===== src/rtl/regfile_mp.sv =====
// regfile_mp: multi-read-port register file with write bypass, hardwired x0 and a post-reset clear sequencer
module regfile_mp #(
  parameter int DATA_W   = 32,
  parameter int ADDR_W   = 5,
  parameter int NUM_RD   = 2,
  parameter int ZERO_REG = 1,
  parameter int BYPASS   = 1
) (
  input  logic                     clk,
  input  logic                     rst,
  input  logic [NUM_RD-1:0]        rd_en,
  input  logic [NUM_RD*ADDR_W-1:0] rd_addr,
  output logic [NUM_RD*DATA_W-1:0] rd_data,
  output logic [NUM_RD-1:0]        rd_valid,
  input  logic                     wr_en,
  input  logic [ADDR_W-1:0]        wr_addr,
  input  logic [DATA_W-1:0]        wr_data,
  output logic                     init_busy,
  output logic                     wr_drop
);
  localparam int DEPTH = 2**ADDR_W;
  typedef enum logic {INIT, READY} state_t;
  state_t state, state_nx;
  logic [ADDR_W-1:0] cnt;
  logic [DATA_W-1:0] mem [DEPTH];
  logic wr_ok;
  logic [NUM_RD*DATA_W-1:0] rd_nx;
  // the clear ends on the edge where the counter has reached the last entry
  always_comb begin
    state_nx  = (state == INIT && &cnt) ? READY : state;
    init_busy = state == INIT;
    wr_ok     = state == READY && wr_en && !(ZERO_REG != 0 && wr_addr == '0);
  end
  // state register, reset drops the file back into the clear sequence
  always_ff @(posedge clk or posedge rst)
    if (rst) state <= INIT;
    else state <= state_nx;
  // clear address counter, walks every entry once while clearing
  always_ff @(posedge clk or posedge rst)
    if (rst) cnt <= '0;
    else if (state == INIT) cnt <= cnt + 1'b1;
  // storage: zeroed by the sequencer, then written from the writeback port
  always_ff @(posedge clk)
    if (state == INIT) mem[cnt] <= '0;
    else if (wr_ok) mem[wr_addr] <= wr_data;
  // flag writes that arrive while the clear sequence owns the array
  always_ff @(posedge clk or posedge rst)
    if (rst) wr_drop <= 1'b0;
    else wr_drop <= state == INIT && wr_en;
  for (genvar i = 0; i < NUM_RD; i++) begin : g_rd
    logic [ADDR_W-1:0] a;
    assign a = rd_addr[i*ADDR_W +: ADDR_W];
    assign rd_nx[i*DATA_W +: DATA_W] = (ZERO_REG != 0 && a == '0) ? '0 :
                                       (BYPASS != 0 && wr_ok && wr_addr == a) ? wr_data : mem[a];
  end
  // registered read ports; data holds when a port is idle
  always_ff @(posedge clk or posedge rst)
    if (rst) begin
      rd_data  <= '0;
      rd_valid <= '0;
    end else if (state == READY) begin
      rd_valid <= rd_en;
      for (int i = 0; i < NUM_RD; i++)
        if (rd_en[i]) rd_data[i*DATA_W +: DATA_W] <= rd_nx[i*DATA_W +: DATA_W];
    end
endmodule


===== config.mk =====
export PLATFORM = asap7
export DESIGN_NAME = regfile_mp
export DESIGN_NICKNAME = d
export VERILOG_FILES = /design/src/rtl/regfile_mp.sv
export SDC_FILE = /design/constraint.sdc
export NUM_CORES = 1
export LEC_CHECK = 0
export BUFFER_PORTS_ARGS = -buffer_cell BUFx4_ASAP7_75t_R
export CORE_ASPECT_RATIO = 1.4
export CORE_MARGIN = 3
export CORE_UTILIZATION = 40
export CORNER = BC
export DETAILED_ROUTE_END_ITERATION = 8
export HOLD_SLACK_MARGIN = 10.0
export PLACE_DENSITY = 0.65
export SETUP_SLACK_MARGIN = 30.0
export SLEW_MARGIN = 20
export SYNTH_ARGS = -nofsm -noshare
export SYNTH_HDL_FRONTEND = slang
export SYNTH_SLANG_ARGS = --single-unit

===== constraint.sdc =====
# times in ps, capacitances in fF
create_clock -name clk -period 294 [get_ports clk]
set_clock_uncertainty 10 [all_clocks]
set_input_delay 58.8 -clock clk [delete_from_list [all_inputs] [get_ports clk]]
set_output_delay 58.8 -clock clk [all_outputs]
set_load 1 [all_outputs]

===== asap7_excerpts/config.mk =====
# From asap7/config.mk (excerpt)
# A value set with ?= is a default, which the design's own settings replace.
export DONT_USE_CELLS          = *x1p*_ASAP7* *xp*_ASAP7*
export DONT_USE_CELLS          += SDF* ICG*
export IO_PLACER_H             ?= M4
export IO_PLACER_V             ?= M5
export PLACE_DENSITY ?= 0.60
export MIN_ROUTING_LAYER       ?= M2
export MIN_CLK_ROUTING_LAYER   ?= M4
export MAX_ROUTING_LAYER       ?= M7

===== asap7_excerpts/tech.lef =====
# From asap7/lef/asap7_tech_1x_201209.lef (excerpt)
LAYER M2
  TYPE ROUTING ;
  DIRECTION HORIZONTAL ;
  WIDTH 0.018 ;
  PITCH 0.045 0.036 ;
END M2
LAYER M3
  TYPE ROUTING ;
  DIRECTION VERTICAL ;
  PITCH 0.036 ;
  WIDTH 0.018 ;
END M3
LAYER M4
  TYPE ROUTING ;
  DIRECTION HORIZONTAL ;
  PITCH 0.048 ;
  WIDTH 0.024 ;
END M4
LAYER M5
  TYPE ROUTING ;
  DIRECTION VERTICAL ;
  PITCH 0.048 ;
  WIDTH 0.024 ;
END M5
LAYER M6
  TYPE ROUTING ;
  DIRECTION HORIZONTAL ;
  PITCH 0.064 ;
  WIDTH 0.032 ;
END M6
LAYER M7
  TYPE ROUTING ;
  DIRECTION VERTICAL ;
  PITCH 0.064 ;
  WIDTH 0.032 ;
  TYPE ROUTING ;
  DIRECTION VERTICAL ;
END M7
# From asap7/lef/asap7sc7p5t_28_R_1x_220121a.lef (excerpt)
SITE asap7sc7p5t
  CLASS CORE ;
  SIZE 0.054 BY 0.270 ;
END asap7sc7p5t

===== asap7_excerpts/setRC.tcl =====
# From asap7/setRC.tcl (excerpt)
# Resistance in kohm and capacitance in fF, per um of wire. Final timing uses extracted values instead.
set_layer_rc -layer M2 -resistance 4.62311E-02 -capacitance 1.84542E-01
set_layer_rc -layer M3 -resistance 3.63251E-02 -capacitance 1.53955E-01
set_layer_rc -layer M4 -resistance 2.03083E-02 -capacitance 1.89434E-01
set_layer_rc -layer M5 -resistance 1.93005E-02 -capacitance 1.71593E-01
set_layer_rc -layer M6 -resistance 1.18619E-02 -capacitance 1.76146E-01
set_layer_rc -layer M7 -resistance 1.25311E-02 -capacitance 1.47030E-01
set_wire_rc -signal -resistance 3.23151E-02 -capacitance 1.73323E-01
set_wire_rc -clock -resistance 5.13971E-02 -capacitance 1.44549E-01

===== asap7_excerpts/cells.lib =====
/* Excerpt of the cell library that the flow read, with its values unchanged. It holds, for a
   selection of cell families, the type with the most total area after synthesis of the first run.
   Some cells of the worst setup path after layout of the first run are included. Some of that
   path's arcs have their delay table, with only the index points near the path's slews and loads.
   Of an arc's conditions, only those that set its delay on the path are kept. Further tables are
   examples, with their first few index points only. All files have the units and conditions of the
   first. Other cells, attributes and tables are omitted. */
/* asap7/lib/NLDM/asap7sc7p5t_AO_RVT_FF_nldm_211120.lib.gz */
library (asap7sc7p5t_AO_RVT_FF_nldm_211120) {
  delay_model : table_lookup;
  capacitive_load_unit (1,ff);
  leakage_power_unit : "1pW";
  time_unit : "1ps";
  voltage_unit : "1V";
  nom_temperature : 0;
  nom_voltage : 0.77;
  operating_conditions (PVT_0P77V_0C) {
    process : 1;
    temperature : 0;
    voltage : 0.77;
  }
  lu_table_template (delay_template_7x7_x1) {
    variable_1 : input_net_transition;
    variable_2 : total_output_net_capacitance;
  }
  cell (AO21x1_ASAP7_75t_R) {
    area : 0.08748;
    leakage_power () {
      value : 82.0151;
    }
    pin (Y) {
      direction : output;
      function : "(A1 * A2) + (B)";
      max_capacitance : 46.08;
    }
    pin (A1) {
      direction : input;
      capacitance : 0.620008;
      rise_capacitance : 0.620008;
      fall_capacitance : 0.611597;
    }
    pin (A2) {
      direction : input;
      capacitance : 0.634173;
      rise_capacitance : 0.634173;
      fall_capacitance : 0.634001;
    }
    pin (B) {
      direction : input;
      capacitance : 0.634463;
      rise_capacitance : 0.626818;
      fall_capacitance : 0.634463;
    }
  }
  cell (AO31x2_ASAP7_75t_R) {
    area : 0.23328;
    pin (Y) {
      direction : output;
      function : "(A1 * A2 * A3) + (B)";
      max_capacitance : 92.16;
      timing () {
        related_pin : "A1";
        timing_sense : positive_unate;
        timing_type : combinational;
        cell_fall (delay_template_7x7_x1) {
          index_1 ("5, 10, 20");
          index_2 ("1.44, 2.88, 5.76");
          values ( \
            "13.1219, 15.3177, 19.0774", \
            "14.2453, 16.4174, 20.1762", \
            "16.1041, 18.3111, 22.131" \
          );
        }
      }
    }
    pin (A1) {
      direction : input;
      capacitance : 1.23661;
      rise_capacitance : 1.22024;
      fall_capacitance : 1.23661;
    }
    pin (A2) {
      direction : input;
      capacitance : 1.15767;
      rise_capacitance : 1.15767;
      fall_capacitance : 1.15603;
    }
    pin (A3) {
      direction : input;
      capacitance : 1.1476;
      rise_capacitance : 1.1476;
      fall_capacitance : 1.14603;
    }
    pin (B) {
      direction : input;
      capacitance : 0.995971;
      rise_capacitance : 0.995971;
      fall_capacitance : 0.99529;
    }
  }
}
/* asap7/lib/NLDM/asap7sc7p5t_INVBUF_RVT_FF_nldm_220122.lib.gz */
library (asap7sc7p5t_INVBUF_RVT_FF_nldm_211120) {
  lu_table_template (delay_template_7x7_x1) {
    variable_1 : input_net_transition;
    variable_2 : total_output_net_capacitance;
  }
  cell (BUFx12f_ASAP7_75t_R) {
    area : 0.26244;
    pin (Y) {
      direction : output;
      function : "A";
      max_capacitance : 368.64;
      timing () {
        related_pin : "A";
        timing_sense : positive_unate;
        timing_type : combinational;
        cell_fall (delay_template_7x7_x1) {
          index_1 ("5, 10, 20");
          index_2 ("5.76, 11.52, 23.04, 46.08");
          values ( \
            "12.252, 13.9989, 16.9135, 22.1278", \
            "13.8548, 15.603, 18.5397, 23.7199", \
            "16.8647, 18.6264, 21.5805, 26.7748" \
          );
        }
      }
    }
    pin (A) {
      direction : input;
      capacitance : 2.60175;
      rise_capacitance : 2.60175;
      fall_capacitance : 2.59691;
    }
  }
  cell (BUFx2_ASAP7_75t_R) {
    area : 0.0729;
    leakage_power () {
      value : 86.9786;
    }
    pin (Y) {
      direction : output;
      function : "A";
      max_capacitance : 92.16;
    }
    pin (A) {
      direction : input;
      capacitance : 0.577042;
      rise_capacitance : 0.577042;
      fall_capacitance : 0.576706;
    }
  }
  cell (INVx2_ASAP7_75t_R) {
    area : 0.05832;
    pin (Y) {
      direction : output;
      function : "!A";
      max_capacitance : 92.16;
      timing () {
        related_pin : "A";
        timing_sense : negative_unate;
        timing_type : combinational;
        cell_fall (delay_template_7x7_x1) {
          index_1 ("10, 20, 40");
          index_2 ("1.44, 2.88");
          values ( \
            "5.5889, 7.70026", \
            "7.02784, 9.84565", \
            "8.81972, 12.6278" \
          );
        }
      }
    }
    pin (A) {
      direction : input;
      capacitance : 1.32045;
      rise_capacitance : 1.31949;
      fall_capacitance : 1.32045;
    }
  }
}
/* asap7/lib/NLDM/asap7sc7p5t_OA_RVT_FF_nldm_211120.lib.gz */
library (asap7sc7p5t_OA_RVT_FF_nldm_211120) {
  lu_table_template (delay_template_7x7_x1) {
    variable_1 : input_net_transition;
    variable_2 : total_output_net_capacitance;
  }
  cell (OA21x2_ASAP7_75t_R) {
    area : 0.10206;
    leakage_power () {
      value : 118.393;
    }
    pin (Y) {
      direction : output;
      function : "(A1 * B) + (A2 * B)";
      max_capacitance : 92.16;
      timing () {
        related_pin : "B";
        timing_sense : positive_unate;
        timing_type : combinational;
        when : "(A1 * !A2)";
        cell_rise (delay_template_7x7_x1) {
          index_1 ("10, 20, 40");
          index_2 ("1.44, 2.88");
          values ( \
            "17.1387, 19.688", \
            "18.9316, 21.4773", \
            "21.713, 24.3251" \
          );
        }
      }
    }
    pin (A1) {
      direction : input;
      capacitance : 0.618357;
      rise_capacitance : 0.61012;
      fall_capacitance : 0.618357;
    }
    pin (A2) {
      direction : input;
      capacitance : 0.64849;
      rise_capacitance : 0.64849;
      fall_capacitance : 0.648421;
    }
    pin (B) {
      direction : input;
      capacitance : 0.636321;
      rise_capacitance : 0.636321;
      fall_capacitance : 0.629252;
    }
  }
}
/* asap7/lib/NLDM/asap7sc7p5t_SIMPLE_RVT_FF_nldm_211120.lib.gz */
library (asap7sc7p5t_SIMPLE_RVT_FF_nldm_250407) {
  lu_table_template (delay_template_7x7) {
    variable_1 : input_net_transition;
    variable_2 : total_output_net_capacitance;
  }
  power_lut_template (power_template_7x7) {
    variable_1 : input_transition_time;
    variable_2 : total_output_net_capacitance;
  }
  cell (NAND2x1_ASAP7_75t_R) {
    area : 0.08748;
    cell_leakage_power : 73.0228;
    leakage_power () {
      value : 73.0228;
    }
    pin (Y) {
      direction : output;
      function : "(!A) + (!B)";
      max_capacitance : 46.08;
      internal_power () {
        related_pin : "B";
        rise_power (power_template_7x7) {
          index_1 ("5, 10");
          index_2 ("0.72, 1.44");
          values ( \
            "0.258992, 0.283162", \
            "0.236216, 0.257186" \
          );
        }
      }
    }
    pin (A) {
      direction : input;
      capacitance : 1.07898;
      rise_capacitance : 1.07898;
      fall_capacitance : 1.04531;
    }
    pin (B) {
      direction : input;
      capacitance : 1.08055;
      rise_capacitance : 1.07894;
      fall_capacitance : 1.08055;
    }
  }
  cell (OR3x4_ASAP7_75t_R) {
    area : 0.13122;
    pin (Y) {
      direction : output;
      function : "(A) + (B) + (C)";
      max_capacitance : 184.32;
      timing () {
        related_pin : "A";
        timing_sense : positive_unate;
        timing_type : combinational;
        cell_fall (delay_template_7x7) {
          index_1 ("10, 20");
          index_2 ("2.88, 5.76");
          values ( \
            "33.7907, 37.1759", \
            "36.5807, 39.9596" \
          );
        }
      }
    }
    pin (A) {
      direction : input;
      capacitance : 0.654447;
      rise_capacitance : 0.654447;
      fall_capacitance : 0.653535;
    }
    pin (B) {
      direction : input;
      capacitance : 0.61331;
      rise_capacitance : 0.601332;
      fall_capacitance : 0.61331;
    }
    pin (C) {
      direction : input;
      capacitance : 0.642274;
      rise_capacitance : 0.629665;
      fall_capacitance : 0.642274;
    }
  }
}
/* asap7/lib/NLDM/asap7sc7p5t_SEQ_RVT_FF_nldm_220123.lib */
library (asap7sc7p5t_SEQ_RVT_FF_nldm_220123) {
  power_lut_template (passive_power_template_7x1) {
    variable_1 : input_transition_time;
  }
  cell (DFFHQNx1_ASAP7_75t_R) {
    area : 0.2916;
    leakage_power () {
      value : 150.698;
    }
    pin (QN) {
      direction : output;
      function : "IQN";
      max_capacitance : 46.08;
    }
    pin (CLK) {
      direction : input;
      capacitance : 0.52201;
      rise_capacitance : 0.517449;
      fall_capacitance : 0.52201;
      internal_power () {
        when : "(!D * !QN)";
        fall_power (passive_power_template_7x1) {
          index_1 ("5, 10");
          values ( \
            "0.729938, 0.724046" \
          );
        }
      }
    }
    pin (D) {
      direction : input;
      capacitance : 0.62135;
      rise_capacitance : 0.62135;
      fall_capacitance : 0.619256;
    }
    ff (IQN,IQNN) {
      clocked_on : "CLK";
      next_state : "!D";
    }
  }
}

== After elaboration in Yosys (flattened, before gate mapping) ==
Memories as Yosys holds them, arrays and structs flattened.
Index checks and enable logic that the tools add are counted.

* Register bits: 73
* Logic and storage cells: 36
* Bits in writable memories: 1024
* Output and inout port bits: 68
* Bits of input ports: 52
* Memories kept: 1

* Add/subtract/negate cells: 1
* Bitwise logic cells: 1
* Reductions and logical operators: 14
* Multiplexer cells: 11
* Equal/unequal tests: 2

{| class="wikitable"
|+ Memories
! memory !! words !! width !! rd ports !! clocked after memory_dff !! write ports !! line !! text
|-
| mem || 32 || 32 || 2 || 0 || 1 || 25 || <nowiki>logic [DATA_W-1:0] mem [DEPTH];</nowiki>
|}

{| class="wikitable"
|+ Operators by type and width
! kind !! count
|-
| 32-bit 2-to-1 mux || 5
|-
| 32-bit OR reduction || 1
|-
| 5-bit zero test || 3
|-
| 5-bit == test || 2
|-
| 1-bit logical AND || 6
|-
| 5-bit by 1-bit adder with 5-bit output (second input constant) || 1
|-
| 1-bit 2-to-1 mux || 5
|-
| 5-bit 2-to-1 mux || 1
|-
| 5-bit AND reduction || 1
|-
| 2-bit AND reduction || 2
|-
| 1-bit zero test || 1
|-
| 1-bit inverter || 1
|}

== Depth between registers and ports, before layout ==
Gate-level depths: netlist of the first run.

* Word-level depth: 8
* Depth in mapped cells: 11
* Gate-level depth less buffers: 6

== Worst setup path before layout of the first run ==
Ideal clock, no wire load.

* Kind: input to register
* Start point: input port wr_addr[1]
* End point: memory mem[11][10]
* Setup slack: 3.3 ps
* Library setup time: 15.1 ps
* Stages: 11
* Arrival time: 265.6 ps
* Cells stage by stage: BUFx3 -> OR5x1 -> BUFx6f -> AND3x2 -> BUFx6f -> OA21x2 -> OR4x1 -> BUFx6f -> BUFx12f -> NAND2x1 -> OA21x2

* Cells in the longest elaborated chain, start to end: 8
* Elaborated cells between the ends (all ways): 10
* Those cells by class: mux: 6; reduce/logical: 4

{| class="wikitable"
|+ Ends and longest elaborated chain
! item !! line !! text
|-
| from (decl) || 16 || <nowiki>input logic [ADDR_W-1:0] wr_addr,</nowiki>
|-
| 5-bit zero test || 32 || <nowiki>wr_ok = state == READY && wr_en && !(ZERO_REG != 0 && wr_addr == '0);</nowiki>
|-
| 1-bit zero test || 32 ||
|-
| 1-bit logical AND || 32 ||
|-
| 1-bit 2-to-1 mux || 45 || <nowiki>else if (wr_ok) mem[wr_addr] <= wr_data;</nowiki>
|-
| 1-bit 2-to-1 mux || 44 || <nowiki>if (state == INIT) mem[cnt] <= '0;</nowiki>
|-
| 1-bit 2-to-1 mux (not written as such) || 45 ||
|-
| 32-bit OR reduction (no line) || -- ||
|-
| 32-bit 2-to-1 mux (no line) (tied with other cells) || -- ||
|-
| to (decl) || 25 ||
|}

Parallel ways exist; a longest one is shown, timed or not.

== Worst setup path in the final report of the first run ==
* Start point: register state
* End point: memory mem[3][9]

* Cells in the longest elaborated chain, start to end: 7
* Elaborated cells between the ends (all ways): 10
* Those cells by class: mux: 7; reduce/logical: 3

{| class="wikitable"
|+ Ends and longest elaborated chain
! item !! line !! text
|-
| from (decl) || 23 || <nowiki>state_t state, state_nx;</nowiki>
|-
| from (signal assigned) || 37 || <nowiki>else state <= state_nx;</nowiki>
|-
| 1-bit logical AND (2 in a row) || 32 ||
|-
| 1-bit 2-to-1 mux || 45 ||
|-
| 1-bit 2-to-1 mux || 44 ||
|-
| 1-bit 2-to-1 mux (not written as such) || 45 ||
|-
| 32-bit OR reduction (no line) || -- ||
|-
| 32-bit 2-to-1 mux (no line) (tied with other cells) || -- ||
|}

Parallel ways exist; a longest one is shown, timed or not.

== The excerpt's cells in the synthesized netlist of the first run ==
{| class="wikitable"
|+ Instances and area
! cell !! count !! total area (µm²)
|-
| DFFHQNx1 || 1024 || 298.598
|-
| NAND2x1 || 1521 || 133.057
|-
| OA21x2 || 847 || 86.445
|-
| AO21x1 || 658 || 57.562
|-
| BUFx2 || 614 || 44.761
|-
| BUFx12f || 17 || 4.461
|-
| AO31x2 || 1 || 0.233
|-
| other types (35) || 2750 || 278.711
|-
| total || 7432 || 903.829
|}

== Worst setup path after layout of the first run, arc by arc ==
Loads are pin plus wire capacitance. Wire resistance can move a delay away from a plain table lookup.

* Kind: register to register
* Clock arrival at the launching flip-flop: 77.4 ps

{| class="wikitable"
|+ Arcs
! cell !! timing arc !! edges !! wire delay to the input (ps) !! input transition (ps) !! load (fF) !! arc delay (ps) !! arrival at the output (ps)
|-
| DFFASRHQNx1 || CLK->QN || rise->rise || 0.0 || 15.9 || 2.07 || 46.1 || 123.6
|-
| INVx2 || A->Y || rise->fall || 0.1 || 22.6 || 2.27 || 8.9 || 132.5
|-
| BUFx6f || A->Y || fall->fall || 0.2 || 11.1 || 11.49 || 16.7 || 149.3
|-
| BUFx12f || A->Y || fall->fall || 0.5 || 14.7 || 7.87 || 14.8 || 164.6
|-
| BUFx6f || A->Y || fall->fall || 3.6 || 14.0 || 1.38 || 13.7 || 182.0
|-
| AO31x2 || A1->Y || fall->fall || 0.1 || 4.7 || 0.95 || 12.3 || 194.4
|-
| AO22x2 || B1->Y || fall->fall || 0.1 || 5.9 || 3.55 || 22.4 || 216.8
|-
| OR3x4 || A->Y || fall->fall || 0.5 || 14.1 || 3.61 || 35.7 || 253.1
|-
| BUFx6f || A->Y || fall->fall || 0.2 || 15.1 || 6.21 || 15.5 || 268.8
|-
| BUFx6f || A->Y || fall->fall || 3.4 || 14.4 || 6.08 || 16.2 || 288.4
|-
| BUFx12f || A->Y || fall->fall || 0.4 || 9.3 || 15.27 || 14.7 || 303.6
|-
| BUFx3 || A->Y || fall->fall || 1.9 || 13.2 || 3.34 || 16.6 || 322.1
|-
| NAND2x2 || B->Y || fall->rise || 0.4 || 9.4 || 0.75 || 6.7 || 329.2
|-
| OA21x2 || B->Y || rise->rise || 0.0 || 13.6 || 0.74 || 16.5 || 345.8
|}

* Arrival time: 345.8 ps
* Required time: 351.7 ps
* Setup slack: 5.9 ps

==> results of run 1 <==
[routing by layer]
layer / part of all wire, % / wire, microns / global-route usage, %
M2: 30 / 9620 / 24.8
M3: 53 / 16800 / 27.7
M4: 13 / 4010 / 3.00
M5: 4.0 / 1270 / 3.35
M6: 0.035 / 11 / 0
M7: 0.031 / 10 / 0.0305
[through the flow]
step	TNS, ps	instance area [sq um]	std cells	setup slack (ps)
2_1_floorplan	0	950	7504	6.54
3_3_place_gp	-28051	988	8102	-47.6
3_5_place_dp	-26955	988	8102	-45.8
4_1_cts	0	1030	8349	24.1
5_1_grt	0	1050	8443	12.3
6_report	0	1050	8443	5.87
[power breakdown]
group	internal, W	leakage, nW	switching, W
logic	0.00205	579	0.00164
clock network	0.00305	31.5	0.00213
registers	0.00640	175	0.000671
[cell usage after synthesis, drive strengths merged (30+ instances only)]
cell type	count	share of area, %
NAND2	1521	15
DFFHQN	1024	33
OA21	847	9.6
BUF	759	6.9
AO21	660	6.4
OA211	634	8.2
INV	533	2.6
AND3	293	2.8
AND2	271	2.6
NOR2	191	1.8
OR3	147	1.4
AOI22	105	1.7
OR4	74	0.84
DFFASRHQN	73	3.1
OR5	53	0.68
AND4	36	0.41
AO22	32	0.46
AO32	32	0.41
AO222	30	0.58
[state kept, by name (all words and copies together), names as in the netlist]
signal,flops
mem,1024
cnt,5
rd_data,64
wr_drop,1
rd_valid,2
state,1
[path summary, 6_finish.rpt]
check | start | to | slack (ps)
min reg2reg | mem[0][27] | mem[0][27] | 27
min in group asynchronous | rst | rd_data[39] | 36
max | state | mem[3][9] | 6
min | wr_data[17] | rd_data[49] | 24
max in group asynchronous | rst | rd_data[3] | 174
max reg2reg | state | mem[3][9] | 6
[kinds of logic (layout without fill, tap and decap cells)]
| family | Yosys count | after routing | synth area share, % |
|---|---|---|---|
| AND/OR/NAND/NOR | 2606 | 2611 | 25.6 |
| flip-flops | 1097 | 1097 | 36.1 |
| AO/OA/AOI/OAI | 2421 | 2422 | 28.6 |
| buffers and inverters | 1292 | 1707 | 9.45 |
| other | 1 | 73 | 0.00484 |
| XOR/XNOR | 15 | 15 | 0.266 |
[placed cells by master (no fill, tap or decap), types with 13 or more instances in the layout]
cell type / count
TIEHIx1: 73
OA211x2: 634
BUFx24: 60
NOR2x2: 87
NOR2x1: 105
BUFx3: 376
INVx1: 527
AOI22x1: 105
BUFx6f: 360
AO22x1: 31
AND3x1: 286
BUFx4: 140
BUFx2: 123
AND2x2: 260
AO33x2: 29
DFFASRHQNx1: 73
AO32x1: 32
BUFx12f: 57
OA21x2: 847
OR5x1: 53
INVx3: 13
NAND2x2: 429
OR2x2: 14
OR4x1: 68
DFFHQNx1: 1024
BUFx4f: 23
AND4x1: 36
AO221x1: 19
AO21x1: 655
XNOR2x2: 14
AO222x2: 30
OR3x1: 133
NAND2x1: 1092
[cell type report]
type	count	area (sq um)
Inverter	533	23.4
Tap cell	518	15.1
Clock inverter	16	1.63
Multi-Input combinational cell	5048	525
Clock buffer	83	29.8
Fill cell	10800	1190
Sequential cell	1097	326
Tie cell	73	3.19
Timing Repair Buffer	1075	127
[what timing repair did]
item	in CTS	in global routing
endpoints found under the hold margin	198	0
setup buffers	22	65
gates cloned	6	29
setup endpoints to repair	512	458
pin swaps	11	33
hold buffers	120	0
gates resized for setup	50	127
[worst register-to-register path, stage by stage, from the launching register on]
cell and delay (ps):
DFFASRHQNx1 46, INVx2 9, BUFx6f 17, BUFx12f 15, BUFx6f 17, AO31x2 12, AO22x2 23, OR3x4 36
BUFx6f 16, BUFx6f 20, BUFx12f 15, BUFx3 19, NAND2x2 7, OA21x2 17
==> results.yml, run 1 <==
route:
  drt_iter0_markers: 1880
  ant_nets: 0
  firstDrtPassIters: 6
  viasPerCell: 8.93
  drc_errors: 0
  vias: 75400
  wirelength_mm: 31.7
  routedWlPerCell_microns: 3.76
worst_setup_path:
  critPathMaxFanout: 7
  crit_top_cell: "BUFx6f"
  critPathKind: "flop to flop"
  cpLargestDelayFamily: "buffers and inverters"
  cp_slowest_cell: "DFFASRHQNx1"
  path_buf_inv: 8
  cp-start-kind: "flop"
  cp-end-kind: "flop"
  cp.depth: 13
  cpPeakStageDelay_ps: 46
  crit_chain: "INVx2, BUFx6f, BUFx12f, BUFx6f, AO31x2, AO22x2, OR3x4, BUFx6f, BUFx6f, BUFx12f, BUFx3, NAND2x2, OA21x2"
  worstPathRequired_ps: 352
  arrival_ps: 346
  reg2reg_depth: 13
cts:
  tritoncts: "built"
  clkLatencyLatePin_ps: 83
  cts_made_buffers: 53
  cts.sinks: 1097
  clk_pin_slew_ps: 16
  cts-htree-levels: 2
  clock_path_buffers: 3
  root_buffer: "BUFx16f"
sta:
  tightest_slew_ps: 125
  period_share_pct: 98.0
  setup_viol: 0
  slew_headroom_pct: 60.9
  grt_setup_unrepaired: "yes"
  finalHoldWorstSlack_ps: 23.8
  period_minus_slack_ps: 288
  fmax_mhz: 3470
  drv_slew: 0
  hold_viol_final: 0
die:
  rows: 207
  fp.dieH_microns: 62.2
  core_area_sq_um: 2240
  die-area_sq_um: 2870
  initial_core_util_pct: 40.3
  io_pins: 120
  die_w_microns: 46.2
synth:
  avgSynthCellArea_sq_um: 0.122
  yosys_warnings: 1
  synthCells: 7432
  ys_ff_latch: 1097
  ys.flop_type: "DFFHQNx1"
  async_reset_ff_share_pct: 6.65
  yosysUniqueCellTypes: 42
  syn_area_sq_um: 904
  seq_area_frac_synth_pct: 36.1
finish:
  final_util_pct: 46.9
  drive_gt1_share_pct: 45.2
  syn2layout_area_growth_pct: 16.3
  diodes: 0
  nNetsFinal: 7933
power_and_ir_drop:
  power_density_nw_per_um2: 15200
  peakVddDrop_mv: 9.14
  finalPower_w: 0.0159
  leakage_nw: 785
placed_design:
  place.gp.congestion: 0.628
  place.port_buffers: 119
  dp_hpwl_mm: 22.1
global_route:
  grt.overflow.total: 0
  track_usage_pct: 12.2
  grt_max_degree: 53
  first_global_vias: 63200
  grt_pass1_wl_mm: 42.5
hold_path:
  hp-class: "input pin to flop"
  whs_path_depth: 5
job:
  cap_viol_max_count: 0
run_status:
  status: "finished, final reports clean"
No activity file was read; power rests on OpenSTA's default activity.
==> inputs of run 2 (changes only) <==
- CORE_ASPECT_RATIO: 1.4 -> not set
==> run 2 against run 1 <==
Against the previous run: first-iteration DRC count up 14%; combinational power barely moved; final area down 0.35%; worst hold slack worse by 0.066 ps; clock power grew 2%; largest cell class unchanged; highest routed layer unchanged; critical endpoint is now mem[1][2]; worst setup slack better by 7.0 ps.
==> results.yml, run 2 (synthesis gave the netlist of run 1 again) <==
run_status:
  status: "finished, final reports clean"
finish:
  final_util_pct: 46.7
  reg.largest.list: "mem: 1024 flops, rd_data: 64 flops, cnt: 5 flops"
  fillers: 10700
  syn2layout_area_growth_pct: 15.9
  drive_gt1_share_pct: 45.2
  largest_register: "mem"
  largest_reg_flops: 1024
  final_cell_mix: "NAND2x1 (1072), DFFHQNx1 (1024), OA21x2 (847)"
  diodes: 0
  nNetsFinal: 7900
  layout_commonest_cell: "NAND2x1"
  stdcell_area_sq_um: 1050
global_route:
  grt.overflow.total: 0
  first_global_vias: 63000
  grt_max_degree: 50
  grt_pass1_wl_mm: 42.6
  track_usage_pct: 12.4
power_and_ir_drop:
  power_density_nw_per_um2: 15300
  p_comb_share_pct: 23.1
  power_switching_w: 0.00448
  p_seq_share_pct: 44.1
  peakVddDrop_mv: 8.11
  leakage_nw: 781
  p_int_w: 0.0116
  power_frac_clock_pct: 32.8
  finalPower_w: 0.0161
  p_sw_share_pct: 27.8
route:
  firstDrtPassIters: 8
  wirelength_mm: 31.6
  routedWlPerCell_microns: 3.79
  vias: 75500
  drt_iter0_markers: 2140
  drc_errors: 0
  viasPerCell: 9.06
  ant_nets: 0
cts:
  clk_pin_slew_ps: 15
  cts_made_buffers: 58
  root_buffer: "BUFx16f"
  cts-htree-levels: 2
  clock_path_buffers: 3
  cts.sinks: 1097
  tritoncts: "built"
  clkLatencyLatePin_ps: 84
worst_setup_path:
  critPathMaxFanout: 11
  cp-end-kind: "flop"
  arrival_ps: 344
  cpPeakStageDelay_ps: 46
  path_buf_inv: 3
  critPathKind: "flop to flop"
  crit_top_cell: "BUFx6f"
  cpLargestDelayFamily: "simple AND/OR/NAND/NOR gates"
  cp_slowest_cell: "DFFASRHQNx1"
  worstPathRequired_ps: 357
  crit_chain: "BUFx3, OR4x1, AO22x1, OR3x4, BUFx6f, BUFx6f, NAND2x1, OA21x2"
  cp-start-kind: "flop"
placed_design:
  place.port_buffers: 119
  place.gp.congestion: 0.637
  pre_cts_slack_ps: -43.7
  dp_hpwl_mm: 22.0
  place_area_sq_um: 983
sta:
  layout_setup_ws_ps: 12.8
  slew_headroom_pct: 58.5
  grt_setup_unrepaired: "yes"
  setup_viol: 0
  drv_slew: 0
  finalHoldWorstSlack_ps: 23.7
  hold_viol_final: 0
  tightest_slew_ps: 133
  period_minus_slack_ps: 281
  period_share_pct: 95.6
  fmax_mhz: 3560
job:
  cap_viol_max_count: 0
die:
  core_area_sq_um: 2240
  io_pins: 120
  rows: 175
  die_w_microns: 53.5
  die-area_sq_um: 2870
  initial_core_util_pct: 40.3
  fp.dieH_microns: 53.5
hold_path:
  hp-class: "input pin to flop"
run 2: cell types whose count changed in the layout (fill, tap and decap cells not counted), sizes merged:
cell,change
OR3,+3
AND2,-1
NOR2,-1
AOI21,-1
CKINVDC,-1
BUF,-27
AND3,-2
run 2: worst register-to-register path: stages (launching register included):
cell and delay (ps):
DFFASRHQNx1 46, BUFx3 27, OR4x1 34, AO22x1 29, OR3x4 46, BUFx6f 23, BUFx6f 24, NAND2x1 17
OA21x2 17
run 2: what timing repair did:
| action | in CTS | in global routing |
|---|---|---|
| endpoints found under the setup margin | 241 | 563 |
| pin swaps | 15 | 41 |
| setup buffers | 20 | 49 |
| gates resized for setup | 63 | 151 |
| gates cloned | 11 | 26 |
| hold buffers | 122 | 0 |
| hold endpoints to repair | 165 | 0 |
run 2: final timing paths:
kind / from / depth (start not counted) / slack (ps) / endpoint
max: state / 8 / 13 / mem[1][2]
min: wr_data[16] / 4 / 24 / rd_data[16]
max reg2reg: state / 8 / 13 / mem[1][2]
min reg2reg: mem[0][27] / 1 / 27 / mem[0][27]
max in group asynchronous: rst / 5 / 203 / rd_data[8]
min in group asynchronous: rst / 5 / 28 / rd_data[29]
run 2: per-stage QoR:
stage          setup TNS [ps]  cells
5_1_grt                     0   8333
3_5_place_dp           -29060   7998
6_report                    0   8333
3_3_place_gp           -28100   7998
2_1_floorplan               0   7504
4_1_cts                     0   8258
run 2: layer usage:
| layer | wire, microns | vias to the layer above | global-route usage [%] |
|---|---|---|---|
| M1 | - | 26100 | - |
| M2 | 10400 | 42300 | 27.0 |
| M3 | 15400 | 6304 | 25.9 |
| M4 | 4310 | 713 | 3.54 |
| M5 | 1440 | 28 | 3.49 |
| M6 | 28 | 12 | 0.0320 |
| M7 | 52 | - | 0.175 |
run 2: cell type report:
| cell class | instances | area, sq um | share of cell area [%] |
|---|---|---|---|
| multi-input cells | 5046 | 525 | 50.1 |
| flip-flops and latches | 1097 | 326 | 31.1 |
| repair buffers | 1039 | 125 | 11.9 |
| clock buffers | 92 | 30.8 | 2.94 |
| inverters | 533 | 23.4 | 2.24 |
| well taps | 438 | 12.8 | 1.22 |
| tie cells | 73 | 3.19 | 0.305 |
| clock inverters | 15 | 1.27 | 0.121 |
run 2: power by group through the flow:
| stage | Sequential [W] | Combinational (W) | Clock (W) |
|---|---|---|---|
| 2_1_floorplan | 0.00718 | 0.00289 | 0 |
| 3_3_place_gp | 0.00725 | 0.00354 | 0 |
| 3_5_place_dp | 0.00725 | 0.00356 | 0 |
| 4_1_cts | 0.00708 | 0.00364 | 0.00526 |
| 5_1_grt | 0.00710 | 0.00383 | 0.00541 |
| 6_report | 0.00708 | 0.00372 | 0.00528 |
